<file path="config.mk">
export PLATFORM = ihp-sg13g2
export DESIGN_NAME = avalon_pixel_reader
export DESIGN_NICKNAME = d
export VERILOG_FILES = /design/src/rtl/avalon_pixel_reader.sv
export SDC_FILE = /design/constraint.sdc
export NUM_CORES = 1
export LEC_CHECK = 0
export ABC_CLOCK_PERIOD_IN_PS = 2700
export BUFFER_PORTS_ARGS = -buffer_cell sg13g2_buf_4
export CORE_ASPECT_RATIO = 0.6
export CORE_MARGIN = 20
export CORE_UTILIZATION = 55
export DETAILED_ROUTE_END_ITERATION = 7
export PLACE_DENSITY = 0.82
export SYNTH_ARGS = -nofsm -noshare
export SYNTH_HDL_FRONTEND = slang
export SYNTH_SLANG_ARGS = --single-unit
</file>
<file path="constraint.sdc">
create_clock -name clk -period 2.7 [get_ports clk]
set_input_delay 0.135 -clock clk [delete_from_list [all_inputs] [get_ports clk]]
set_output_delay 0.135 -clock clk [all_outputs]
set_load 0.005 [all_outputs]
</file>
<file path="src/rtl/avalon_pixel_reader.sv">
// avalon_pixel_reader: Avalon-MM pipelined read master streaming a word range into a FIFO.
// Optional PIXEL_READER_RANGE_CHECK_EN rejects reversed or misaligned ranges with err.
module avalon_pixel_reader #(
    parameter int FIFO_DEPTH = 4
) (
    input  logic        clk,
    input  logic        rst,
    input  logic        start,
    input  logic [31:0] startpixel,
    input  logic [31:0] endpixel,
    output logic [31:0] address,
    output logic        read,
    input  logic        waitrequest,
    input  logic [31:0] readdata,
    input  logic        readdatavalid,
    output logic [31:0] pix_data,
    output logic        pix_valid,
    input  logic        pix_ready,
    output logic        busy,
    output logic        done,
    output logic        err
);
    localparam int AW = $clog2(FIFO_DEPTH);
    localparam int CW = AW + 1;
    typedef enum logic [1:0] {IDLE, ISSUE, DRAIN, DONE} state_t;
    state_t state, state_n;
    logic [31:0] mem [FIFO_DEPTH];
    logic [31:0] last, sp, ep;
    logic [AW-1:0] rd_ptr, wr_ptr;
    logic [CW-1:0] outstanding, count, out_n, cnt_n;
    logic acc, push, pop, bad, empty, read_n;
`ifdef PIXEL_READER_RANGE_CHECK_EN
    assign sp = startpixel;
    assign ep = endpixel;
    assign bad = (endpixel < startpixel) || (startpixel[1:0] != 2'b00) || (endpixel[1:0] != 2'b00);
    assign empty = 1'b0;
`else
    assign sp = startpixel & ~32'h3;
    assign ep = endpixel & ~32'h3;
    assign bad = 1'b0;
    assign empty = ep < sp;
`endif
    assign acc = read && !waitrequest;
    assign push = readdatavalid && outstanding != '0;
    assign pop = pix_valid && pix_ready;
    assign pix_valid = count != '0;
    assign pix_data = mem[rd_ptr];
    assign out_n = outstanding + CW'(acc) - CW'(push);
    assign cnt_n = count + CW'(push) - CW'(pop);
    always_comb begin
        state_n = state;
        case (state)
            IDLE:  if (start && !bad) state_n = empty ? DONE : ISSUE;
            ISSUE: if (acc && address == last) state_n = DRAIN;
            DRAIN: if (out_n == '0 && cnt_n == '0) state_n = DONE;
            DONE:  state_n = IDLE;
        endcase
        // a stalled request is held; a new one needs a free FIFO slot for its return
        read_n = state_n == ISSUE && ((read && waitrequest) ||
                 ({1'b0, out_n} + {1'b0, cnt_n} < (CW+1)'(FIFO_DEPTH)));
    end
    always_ff @(posedge clk) begin
        if (rst) begin
            state <= IDLE;
            read <= 1'b0;
            address <= '0;
            last <= '0;
            busy <= 1'b0;
            done <= 1'b0;
            err <= 1'b0;
            outstanding <= '0;
            count <= '0;
            rd_ptr <= '0;
            wr_ptr <= '0;
        end else begin
            state <= state_n;
            read <= read_n;
            busy <= state_n != IDLE;
            done <= state_n == DONE;
            err <= state == IDLE && start && bad;
            outstanding <= out_n;
            count <= cnt_n;
            if (push) wr_ptr <= wr_ptr + 1'b1;
            if (pop) rd_ptr <= rd_ptr + 1'b1;
            if (state == IDLE && start && !bad) begin
                address <= sp;
                last <= ep;
            end else if (acc) begin
                address <= address + 32'd4;
            end
        end
    end
    always_ff @(posedge clk) begin
        if (push) mem[wr_ptr] <= readdata;
    end
endmodule

</file>
* After elaboration in Yosys (flattened, before gate mapping)
Memories as Yosys holds them, arrays and structs flattened. A register that Yosys moved wholly into a read port is not among the register bits.
Index checks and enable logic that the tools add are counted.
Widths: inputs -> output; s select.
** Storage, ports and cells
- Register bits after elaboration :: 77
- RAM bits :: 128
- Input bits :: 102
- Word-level logic and storage cells :: 57
- Memories :: 1
** Cells by class
- Add/sub/neg operators :: 8
- Magnitude comparators :: 2
- Eq/ne operators :: 6
- Muxes and demuxes :: 11
- Reductions and logical operators :: 18
** Memory list
- mem :: depth 4, width 32, read ports 1, clocked after memory_dff 1, write ports 1, line 27 : logic [31:0] mem [FIFO_DEPTH];
** Operators with widths (count)
- $mux 32 :: 2
- $add 32x3->32 const B :: 1
- $eq 32x32->1 :: 1
- $lt 32x32->1 :: 1
- $mux 2 :: 6
- $logic_and 1x1->1 :: 8
- $pmux 2 s4 :: 1
- $add 3x1->3 :: 2
- $eq 2x2->1 const B :: 3
- $logic_not 3->1 :: 2
- $reduce_bool 3->1 :: 2
- $sub 3x1->3 :: 2
- $add 2x1->2 const B :: 2
- $add 3x3->4 :: 1
- $eq 2x1->1 const B :: 2
- $lt 4x3->1 const B :: 1
- $reduce_bool 2->1 :: 2
- $logic_not 2->1 :: 1
- $mux 1 :: 2
- $reduce_or 2->1 :: 1
- $logic_not 1->1 :: 1
- $logic_or 1x1->1 :: 1

* Longest topological paths before layout
Gate-level depths: netlist of run 1.
- Depth in word-level cells :: 10
- Mapped depth :: 9
- Gate-level depth less buffers :: 7

* Worst setup path after synthesis of run 1
No wires, ideal clock.
- Path kind :: register to register
- Start :: reg address[2]
- End :: reg address[31]
- Library setup time :: 123 ps
- Arrival time :: 1156 ps
- Data required time :: 2577 ps
- Path slack :: 1421 ps
- Stages on the path, launching flop included :: 9
- Clock period less this slack :: 1279 ps
- Cells stage by stage :: dfrbpq_1 -> buf_8 -> and4_1 -> nand4_1 -> buf_4 -> nor4_2 -> nand3_1 -> xor2_1 -> a21oi_1
** On the way
- Word-level cells in the longest chain between the ends :: 3
** Ends and longest elaborated chain
- start: declaration :: line 11 : output logic [31:0] address,
- start signal: assignment :: line 86 : address <= sp;
- start signal: assignment :: line 89 : address <= address + 32'd4;
- $add 32x3->32 :: line 89
- $mux 32 :: line 88 : end else if (acc) begin
- $mux 32 :: line 85 : if (state == IDLE && start && !bad) begin
Every way passes these cells. The select of a mux whose other input is x is not followed.
A chain may end at the register's enable or synchronous reset.

* Worst setup path in the final report of run 1
- Start :: reg address[13]
- End :: reg address[31]
Same word-level chain as after synthesis.

==> out/metrics.yaml, run 1 <==
grt:
  grt_pass1_wl_mm: 60.36
  grtUsageTotal: 0.09947
  grt_start_max_net_pins: 9
  grt_overflow: 0
  vias_in_the_first_global_route: 8361
  antenna_found_initial: 0
worst_setup_path:
  worst_ep_arrival_time_ps: 2020
  required_time_worst_endpoint_ps: 2870
  crit_path_end_kind: "flop"
  worst_setup_path_start_kind: "flop"
  criticalPathCategory: "flop to flop"
  critPathMaxFanout: 7
floorplan:
  row_count: 37
  boundaryPins: 171
  initial_core_util: 0.5671
  die_x_um: 279.9
  core_area_um2: 33500
  tap-cell-count: 0
  design.die.area_um2: 51490
  chipHeight_um: 184.0
synth:
  synthCells: 924
  synth.ff_latch_count: 205
  ys_seq_area_frac: 0.5287
  synth_area_per_cell_um2: 20.56
  syn_warnings: 1
  netlist-cell-type-count: 37
  synth_top_area_cell: "dfrbpq_1"
  netlist.area_leader.share: 0.5287
  synth.top_cells.by_area: "dfrbpq_1, mux2_1, mux4_1"
  synthesis.area_um2: 19000
run_status:
  run_status: "completed"
cts:
  tritoncts_num_sinks: 205
  clock_tree.htree_level_count: 2
  cts-root-buf: "buf_8"
  clkSlewWorstSetupHoldPaths_ps: 30
  clock_tree.buffer_depth: 3
  clock_tree_from_tritoncts: "built"
  clock_latency_ps: 290
  ctsResizeCount: 0
  cts_made_buffers: 31
routing:
  wirelength_mm: 38.73
  avgRoutedWirePerCell_um: 29.19
  vias_per_cell: 5.706
  top_routing_layer_in_use: "Metal4"
  detailroute.wirelength.metal3_mm: 17.74
  drt_pre_antenna_iters: 4
  drt-metal2-wl_mm: 20.40
  vias: 7572
  drt_drc_violations_left: 0
  detail-route-antenna-nets: 0
  drtIter0Drc: 334
  metal4RoutedLength_um: 590
cells_and_area:
  final_area_um2: 24220
  nets: 1428
  num-fill-cells: 1433
  antenna_cells: 0
  layout.cells.most_common_list: "dfrbpq_1, tiehi, buf_4"
  drive_gt1_frac: 0.1613
  syn_to_final_growth_pct: 27.52
timing:
  layout_worst_path_cycle_share: 0.6875
  number_of_failing_setup_endpoints_in_the_final_timing_report: 0
  fin_setup_tns_ps: 0
  post-route-worst-setup-slack_ps: 843.7
  skew_ps: 8.861
  hold_viol_final: 0
  max_fanout_violation_count: 0
  finalCriticalPeriod_ps: 1856
  achievable_clock_frequency_mhz: 538.7
  timing.slew.headroom: 0.7911
  grt_setup_unrepaired: "no"
  slew_violations: 0
  whs_ps: 20.16
  worst_margin_pin_slew_ps: 523.9
flow_run:
  max_cap_violations: 0
pwr:
  powerDensity_nw_per_um2: 383.1
  finalPower_mw: 9.280
  ir_drop_uv: 8020
  leakage_dissipation_nw: 754.3
hold_path:
  hp-class: "primary input to flop"
place:
  gp_congestion: 0.4961
  dp_worst_setup_slack_ps: 891.8
  io_buffer_count: 163
  post-dp-hpwl_mm: 30.62
  place_area_um2: 22780
-- timing repair --
action	in CTS	in global routing
setup buffers	0	0
hold endpoints to repair	4	1
hold buffers	1	1
endpoints found under the setup margin	0	0
-- synthesized netlist by cell type --
cell type    n
buf_4        4
nor2_2       2
buf_8        2
nor2b_1     18
o21ai_1     23
buf_1       44
a21o_1       5
or3_1        4
a22oi_1      6
or2_1        3
and2_1      10
xor2_1      24
nor3_1      24
and3_1       8
nor4_2       5
nor2b_2      1
tiehi        1
nand4_1     16
a21oi_1     56
mux4_1      32
inv_2        1
nand3_1     15
nor2_1      57
buf_2       14
nand2b_2     1
nand3b_1     5
tielo        1
inv_1       25
mux2_1     131
dfrbpq_1   205
a221oi_1     7
and4_1       6
nor4_1       7
nor3_2       3
nand2_1     86
nand2b_1    23
xnor2_1     49
-- power breakdown --
| group | switching, mW | internal (mW) | total, mW |
|---|---|---|---|
| sequential | 0.256 | 4.91 | 5.16 |
| clock | 0.871 | 1.66 | 2.53 |
| combinational | 0.604 | 0.980 | 1.58 |
-- sequential cells by signal, summed over array words and instances (netlist names), 2 cells and up, named ones only --
signal	flops
outstanding	3
address	30
rd_ptr	2
last	30
wr_ptr	2
count	3
mem	128
state	2
-- final cells by class --
cell class	count	area [um2]	share of cell area
sequential	205	10040	0.4146
tie	208	1510	0.06232
clock buffer	34	1412	0.05827
timing repair buffer	227	2872	0.1186
multi-input combinational	627	8245	0.3403
inverter	26	143.3	0.005917
-- final timing paths --
| kind | startpoint | end | slack (ps) | cells past startpoint |
|---|---|---|---|---|
| setup / recovery | address[13] | address[31] | 840 | 6 |
| hold / removal | endpixel[21] | last[21] | 20 | 3 |
| setup reg to reg | address[13] | address[31] | 840 | 6 |
| hold reg to reg | last[21] | last[21] | 300 | 2 |
-- metrics by stage --
stage                     utilization  std cells
after floorplan                     -       1130
after global placement         0.6800       1291
after detailed placement       0.6800       1291
after CTS                      0.7226       1326
after global routing           0.7231       1327
final                          0.7231       1327
-- critical path: stages, from the launching register on --
cell and delay [ps]:
dfrbpq_1 280, and4_1 250, nand4_1 470, nor4_2 370, nand3_1 160, xor2_1 120
a21oi_1 80
-- per-layer routing --
layer | GRT usage | up-vias
Metal5 | 0 | -
Metal4 | 0 | 0
Metal2 | 0.2375 | 3431
Metal1 | - | 4014
Metal3 | 0.1673 | 127
-- cell families (layout without fill, tap and decap cells) --
kind of cell / Yosys count / after routing / share of synthesized area
compound gates: 97 / 97 / 0.04985
xor+xnor: 73 / 73 / 0.05578
buf+inv: 90 / 287 / 0.03658
flops: 205 / 205 / 0.5287
mux: 163 / 163 / 0.1893
other cells: 2 / 208 / 0.0007641
simple gates: 294 / 294 / 0.1391
Power figures use the tool's default switching activity.
==> run 2: changes to the inputs <==
--- a/config.mk
+++ b/config.mk
@@ -5,11 +5,11 @@
 export SDC_FILE = /design/constraint.sdc
 export NUM_CORES = 1
 export LEC_CHECK = 0
-export ABC_CLOCK_PERIOD_IN_PS = 2700
+export ABC_CLOCK_PERIOD_IN_PS = 1700
 export BUFFER_PORTS_ARGS = -buffer_cell sg13g2_buf_4
 export CORE_ASPECT_RATIO = 0.6
 export CORE_MARGIN = 20
-export CORE_UTILIZATION = 55
+export CORE_UTILIZATION = 52
 export DETAILED_ROUTE_END_ITERATION = 7
 export PLACE_DENSITY = 0.82
 export SYNTH_ARGS = -nofsm -noshare
==> constraint.sdc (replaced) <==
create_clock -name clk -period 1.7 [get_ports clk]
set_input_delay 0.085 -clock clk [delete_from_list [all_inputs] [get_ports clk]]
set_output_delay 0.085 -clock clk [all_outputs]
set_load 0.005 [all_outputs]
==> run 2 against run 1 <==
  * Cell count is 7.5% higher
  * Sequential share of layout area decreased by 2.5 points
  * Final area is 6.5% higher
  * Power is 61% higher
  * Critical path depth grew 1
  * Utilization increased by 0.66 points
  * Fmax is 20% higher
  * Sequential power grew 59%
  * Critical path type unchanged
  * Largest power group unchanged
  * Highest routed layer is now Metal5
  * Largest cell class unchanged
==> out/metrics.yaml, run 2 (synthesis gave the netlist of run 1 again) <==
pwr:
  finalPower_mw: 14.93  # +61%
  leakage_dissipation_nw: 819.2  # +8.6%
  ir_drop_uv: 6770  # -16%
  powerDensity_nw_per_um2: 578.6  # +51%
cells_and_area:
  final_cell_count_no_fill: 1427  # +7.5%
  end_of_flow_core_utilization: 0.7297  # +0.006590
  final_area_um2: 25810  # +6.5%
  number_of_flip_flops_under_the_largest_register_name: 128  # unchanged
  registers.top_by_ff_count: "mem"
  syn_to_final_growth_pct: 35.86
  drive_gt1_frac: 0.1626  # +0.001313
  layout.cells.most_common_list: "dfrbpq_1, tiehi, buf_4"
  nets: 1528  # +7.0%
  antenna_cells: 0  # unchanged
  top_flop_regs: "mem (128), address (30), last (30)"
worst_setup_path:
  critical-path-max-stage-delay_ps: 300  # -170 ps
  worst_path_cell_trace: "and4_1, nand4_1, buf_1, nor4_2, xor2_1, nor2_1, nor3_1"
  timing.critical_path.slowest_stage_cell: "nor4_2"
  worst_ep_arrival_time_ps: 1700  # -320 ps
  required_time_worst_endpoint_ps: 1850  # -1020 ps
  criticalPathCategory: "flop to flop"
  worst_setup_path_start_kind: "flop"
  critPathTopFamily: "simple AND/OR/NAND/NOR gates"
  critical_path_buf_inv_count: 1  # +1
  critPathMaxFanout: 6  # -1
  crit_path_end_kind: "flop"
timing:
  layout_worst_path_cycle_share: 0.9105  # +0.2230
  whs_ps: 22.05  # +1.890 ps
  finalCriticalPeriod_ps: 1548  # -308.5 ps
  max_fanout_violation_count: 0  # unchanged
  post-route-worst-setup-slack_ps: 152.2  # -691.5 ps
  achievable_clock_frequency_mhz: 646.1  # +20%
  slew_violations: 0  # unchanged
  fin_setup_tns_ps: 0  # unchanged
  worst_margin_pin_slew_ps: 572.7  # +48.78 ps
  timing.slew.headroom: 0.7716  # -0.01945
  number_of_failing_setup_endpoints_in_the_final_timing_report: 0  # unchanged
  skew_ps: 7.712  # -1.149 ps
  hold_viol_final: 0  # unchanged
  grt_setup_unrepaired: "no"
cts:
  clock_tree.htree_level_count: 2  # unchanged
  tritoncts_num_sinks: 205  # unchanged
  cts-root-buf: "buf_8"
  cts_made_buffers: 31  # unchanged
  clkSlewWorstSetupHoldPaths_ps: 30  # about the same
  clock_latency_ps: 290  # about the same
  clock_tree_from_tritoncts: "built"
  clock_tree.buffer_depth: 3  # unchanged
grt:
  grt_start_max_net_pins: 9  # unchanged
  gr-usage-metal2: 0.2395  # +0.001937
  grtUsageTotal: 0.1001  # +0.0006356
  globalRoute.busiestLayer: "Metal2"
  grtUsagemetal4: 0.0003958  # +0.0003958
  antenna_found_initial: 0  # unchanged
  grt_overflow: 0  # unchanged
  grt_pass1_wl_mm: 63.67  # +5.5%
  vias_in_the_first_global_route: 8807  # +5.3%
  global_route.usage.metal3: 0.1653  # -0.002026
floorplan:
  chipHeight_um: 188.1  # +2.2%
  core_area_um2: 35370  # +5.6%
  die_x_um: 286.8  # +2.4%
  row_count: 38  # +2.7%
  initial_core_util: 0.5371  # -0.02999
  tap-cell-count: 0  # unchanged
  design.die.area_um2: 53920  # +4.7%
  boundaryPins: 171  # unchanged
routing:
  vias_per_cell: 5.715  # +0.15%
  detail-route-antenna-nets: 0  # unchanged
  drt_drc_violations_left: 0  # unchanged
  vias: 8155  # +7.7%
  drt_pre_antenna_iters: 4  # unchanged
  avgRoutedWirePerCell_um: 29.04  # -0.51%
  wirelength_mm: 41.44  # +7.0%
  drtIter0Drc: 466  # +40%
hold_path:
  hp-class: "primary input to flop"
place:
  post-dp-hpwl_mm: 32.19  # +5.1%
  dp_worst_setup_slack_ps: 171.6  # -720.3 ps
  place_inst: 1305  # +1.1%
  io_buffer_count: 163  # unchanged
  place_area_um2: 22960  # +0.80%
  gp_congestion: 0.4968  # +0.14%
run_status:
  run_status: "completed"
flow_run:
  max_cap_violations: 0  # unchanged
==> run 2: cell types whose count changed in the layout (fill, tap and decap cells not counted), sizes merged <==
| cell | change |
|---|---|
| buf | +14 |
| dlygate4sd3 | +86 |
==> run 2: final timing paths <==
kind | start | depth (start not counted) | slack (ps) | to
max | address[5] | 7 | 150 | address[29]
min reg2reg | last[31] | 2 | 300 | last[31]
max reg2reg | address[5] | 7 | 150 | address[29]
min | startpixel[4] | 3 | 20 | address[4]
==> run 2: metal layers <==
layer | part of all wire | wire length (um) | vias to the layer above
Metal1 | - | - | 4219
Metal2 | 0.52 | 21730 | 3738
Metal5 | 0.0055 | 227 | -
Metal4 | 0.021 | 868 | 9
Metal3 | 0.45 | 18610 | 189
==> run 2: repair_timing <==
item,CTS,global route
setup buffers,0,0
gates resized for setup,0,0
endpoints found under the hold margin,173,0
hold buffers,88,0
==> run 2: final cells by class <==
cell class	instances	area, um2
Timing Repair Buffer	327	4458
Clock buffer	34	1412
Inverter	26	143.3
Tie cell	208	1510
Fill cell	1412	9560
Sequential cell	205	10040
Multi-Input combinational cell	627	8245
==> run 2: report_power, final <==
group	total, mW	internal [mW]	switching [mW]
clock network	4.03	2.64	1.39
registers	8.19	7.80	0.394
logic	2.71	1.68	1.04
==> run 2: tightest hold or removal path: stages <==
cell and delay [ps]:
buf_4 60, nor2_1 80, nor3_1 50
==> run 3: changes to the inputs <==
--- a/config.mk
+++ b/config.mk
@@ -5,12 +5,13 @@
 export SDC_FILE = /design/constraint.sdc
 export NUM_CORES = 1
 export LEC_CHECK = 0
-export ABC_CLOCK_PERIOD_IN_PS = 1700
+export ABC_CLOCK_PERIOD_IN_PS = 1600
 export BUFFER_PORTS_ARGS = -buffer_cell sg13g2_buf_4
 export CORE_ASPECT_RATIO = 0.6
 export CORE_MARGIN = 20
-export CORE_UTILIZATION = 52
+export CORE_UTILIZATION = 55
 export DETAILED_ROUTE_END_ITERATION = 7
+export GPL_TIMING_DRIVEN = 0
 export PLACE_DENSITY = 0.82
 export SYNTH_ARGS = -nofsm -noshare
 export SYNTH_HDL_FRONTEND = slang
==> constraint.sdc (replaced) <==
create_clock -name clk -period 1.6 [get_ports clk]
set_input_delay 0.08 -clock clk [delete_from_list [all_inputs] [get_ports clk]]
set_output_delay 0.08 -clock clk [all_outputs]
set_load 0.005 [all_outputs]
==> run 3 against run 2 <==
  * The flow now finishes with violations (negative setup slack)
  * Global-route usage increased by 1.5 points
  * Setup slack got worse by 320 ps
  * First-iteration DRC count increased by 19%
  * Non-clock buffer count increased by 33
  * Cell count increased by 2.3%
  * Flip-flop and latch count unchanged
  * Clock skew increased by 6.6 ps
  * Via count increased by 3.3%
==> out/metrics.yaml, run 3 (synthesis gave the netlist of run 1 again) <==
worst_setup_path:
  worst_setup_path_start_kind: "flop"
  startpoint: "address[27]"
  critPathMaxFanout: 3  # -3
  criticalPathCategory: "flop to flop"
  worst_r2r_startpoint: "address[27]"
  worst_case_register_to_register_setup_slack_ps: -170  # -320 ps
  worst_r2r_endpoint: "busy"
  required_time_worst_endpoint_ps: 1770  # -80 ps
  crit_path_end_kind: "flop"
  worst_ep_arrival_time_ps: 1940  # +240 ps
  worstRegToRegCells: 7  # unchanged
place:
  place_area_um2: 23120  # +0.69%
  io_buffer_count: 162  # -0.61%
  gp_congestion: 0.5017  # +0.99%
  post-dp-hpwl_mm: 34.37  # +6.8%
pwr:
  power.clock.fraction: 0.269  # about the same
  power_report.internal_total_mw: 12.91  # +6.6%
  p_sw_frac: 0.1947  # +0.005732
  powerDensity_nw_per_um2: 612.9  # +5.9%
  ir_drop_uv: 8099  # +20%
  p_sw_mw: 3.122  # +11%
  leakage_dissipation_nw: 688.2  # -16%
  finalPower_mw: 16.03  # +7.4%
  p_seq_frac: 0.541  # -0.007
  comb_power_share: 0.190  # +0.008
timing:
  hold_viol_final: 0  # unchanged
  achievable_clock_frequency_mhz: 565.1  # -13%
  slew_violations: 0  # unchanged
  grt_setup_unrepaired: "yes"
  skew_ps: 14.28  # +6.572 ps
  max_fanout_violation_count: 0  # unchanged
  post-route-worst-setup-slack_ps: -169.7  # -322.0 ps
  timing.slew.headroom: 0.8274  # +0.05578
  fin_setup_tns_ps: -716.8  # -716.8 ps
  number_of_failing_setup_endpoints_in_the_final_timing_report: 5  # +5
  finalCriticalPeriod_ps: 1770  # +222.0 ps
  worst_margin_pin_slew_ps: 432.8  # -139.9 ps
  layout_worst_path_cycle_share: 1.106  # +0.1956
cells_and_area:
  antenna_cells: 0  # unchanged
  registers.top_by_ff_count: "mem"
  number_of_flip_flops_under_the_largest_register_name: 128  # unchanged
  most_common_library_cell_in_the_layout_ignoring_fill_and_taps: "tiehi"
  ff_latch_area_um2: 10050  # +0.11%
  nets: 1561  # +2.2%
  multi_input_comb_area_um2: 8288  # +0.53%
  drive_gt1_frac: 0.1781  # +0.01550
  final_area_um2: 26160  # +1.3%
  top_flop_regs: "mem (128), address (30), last (30)"
  layout.cells.most_common_list: "tiehi, dfrbpq_1, buf_4"
  syn_to_final_growth_pct: 37.70
  num-fill-cells: 1251  # -11%
grt:
  grt_overflow: 0  # unchanged
  grt_pass1_wl_mm: 67.76  # +6.4%
  antenna_found_initial: 0  # unchanged
  grt_start_max_net_pins: 9  # unchanged
  vias_in_the_first_global_route: 8915  # +1.2%
  grtUsageTotal: 0.1155  # +0.01540
run_status:
  run_status: "finished, violations left"
  failed_checks: "negative setup slack"
routing:
  avgRoutedWirePerCell_um: 31.25  # +7.6%
  metal4RoutedLength_mm: 1.224  # +41%
  drtIter0Drc: 554  # +19%
  detail-route-antenna-nets: 0  # unchanged
  detailroute.wirelength.metal3_mm: 21.53  # +16%
  drt_drc_violations_left: 0  # unchanged
  vias: 8425  # +3.3%
  wirelength_mm: 45.63  # +10%
  drt-metal2-wl_mm: 22.35  # +2.9%
  drt_pre_antenna_iters: 5  # +1
  vias_per_cell: 5.771  # +0.98%
floorplan:
  tap-cell-count: 0  # unchanged
  design.die.area_um2: 51490  # -4.5%
  boundaryPins: 171  # unchanged
  chipHeight_um: 184.0  # -2.2%
  initial_core_util: 0.5671  # +0.02999
  row_count: 37  # -2.6%
  core_area_um2: 33500  # -5.3%
  die_x_um: 279.9  # -2.4%
hold_path:
  cells_on_worst_hold_path: 3  # unchanged
  holdPathEnd: "address[20]"
  hp-class: "primary input to flop"
  min_from: "startpixel[20]"
cts:
  clock_tree.htree_level_count: 2  # unchanged
  clock_tree.buffer_depth: 3  # unchanged
  clock_latency_ps: 300  # about the same
  tritoncts_num_sinks: 205  # unchanged
  clock_tree_from_tritoncts: "built"
  clkSlewWorstSetupHoldPaths_ps: 30  # about the same
  cts-root-buf: "buf_8"
  cts_made_buffers: 31  # unchanged
flow_run:
  max_cap_violations: 0  # unchanged
run 3: through the flow:
stage | util | setup slack [ps] | instances | hold WS [ps]
after floorplan | - | 321.1 | 1130 | 185.8
after global placement | 0.6819 | -195.0 | 1292 | 257.0
after detailed placement | 0.6901 | -191.5 | 1330 | 260.7
after CTS | 0.7782 | -104.3 | 1458 | 1.616
after global routing | 0.7809 | -151.8 | 1460 | 2.326
final | 0.7809 | -169.7 | 1460 | 17.63
run 3: how the worst max path moves through the flow:
stage | endpoint
CTS | done
finish | busy
detailed placement | busy
global placement | busy
global route | done
floorplan | address[31]
run 3: layout make-up:
| type | count | area share |
|---|---|---|
| tie | 208 | 0.05771 |
| clock buffer | 34 | 0.05396 |
| buffer | 64 | 0.02240 |
| inverter | 26 | 0.005480 |
| multi-input combinational | 627 | 0.3168 |
| timing repair buffer | 296 | 0.1593 |
| sequential | 205 | 0.3843 |
run 3: routing by layer:
layer / track usage / vias to the layer above / part of all wire
Metal1: - / 4280 / -
Metal3: 0.2014 / 270 / 0.47
Metal5: 0.002961 / - / 0.012
Metal4: 0.0002527 / 31 / 0.027
Metal2: 0.2629 / 3844 / 0.49
run 3: power groups by stage:
| stage | registers [mW] | logic, mW | clock network [mW] |
|---|---|---|---|
| after floorplan | 8.58 | 1.55 | 0 |
| after global placement | 8.68 | 2.70 | 0 |
| after detailed placement | 8.71 | 2.79 | 0 |
| after CTS | 8.66 | 2.99 | 4.31 |
| after global routing | 8.74 | 3.26 | 4.52 |
| final | 8.68 | 3.05 | 4.31 |
run 3: critical path, cell delays in order (launching register included):
cell	delay (ps)
dfrbpq_2	190
xnor2_1	310
nand4_1	440
nor4_2	170
and4_1	230
mux2_2	160
nor4_2	50
a21oi_2	80
run 3: timing repair:
item	in CTS	in global routing
hold buffers	87	0
setup buffers	7	2
endpoints found under the hold margin	178	0
resized for setup	15	21
endpoints found under the setup margin	43	67
pin swaps	16	12
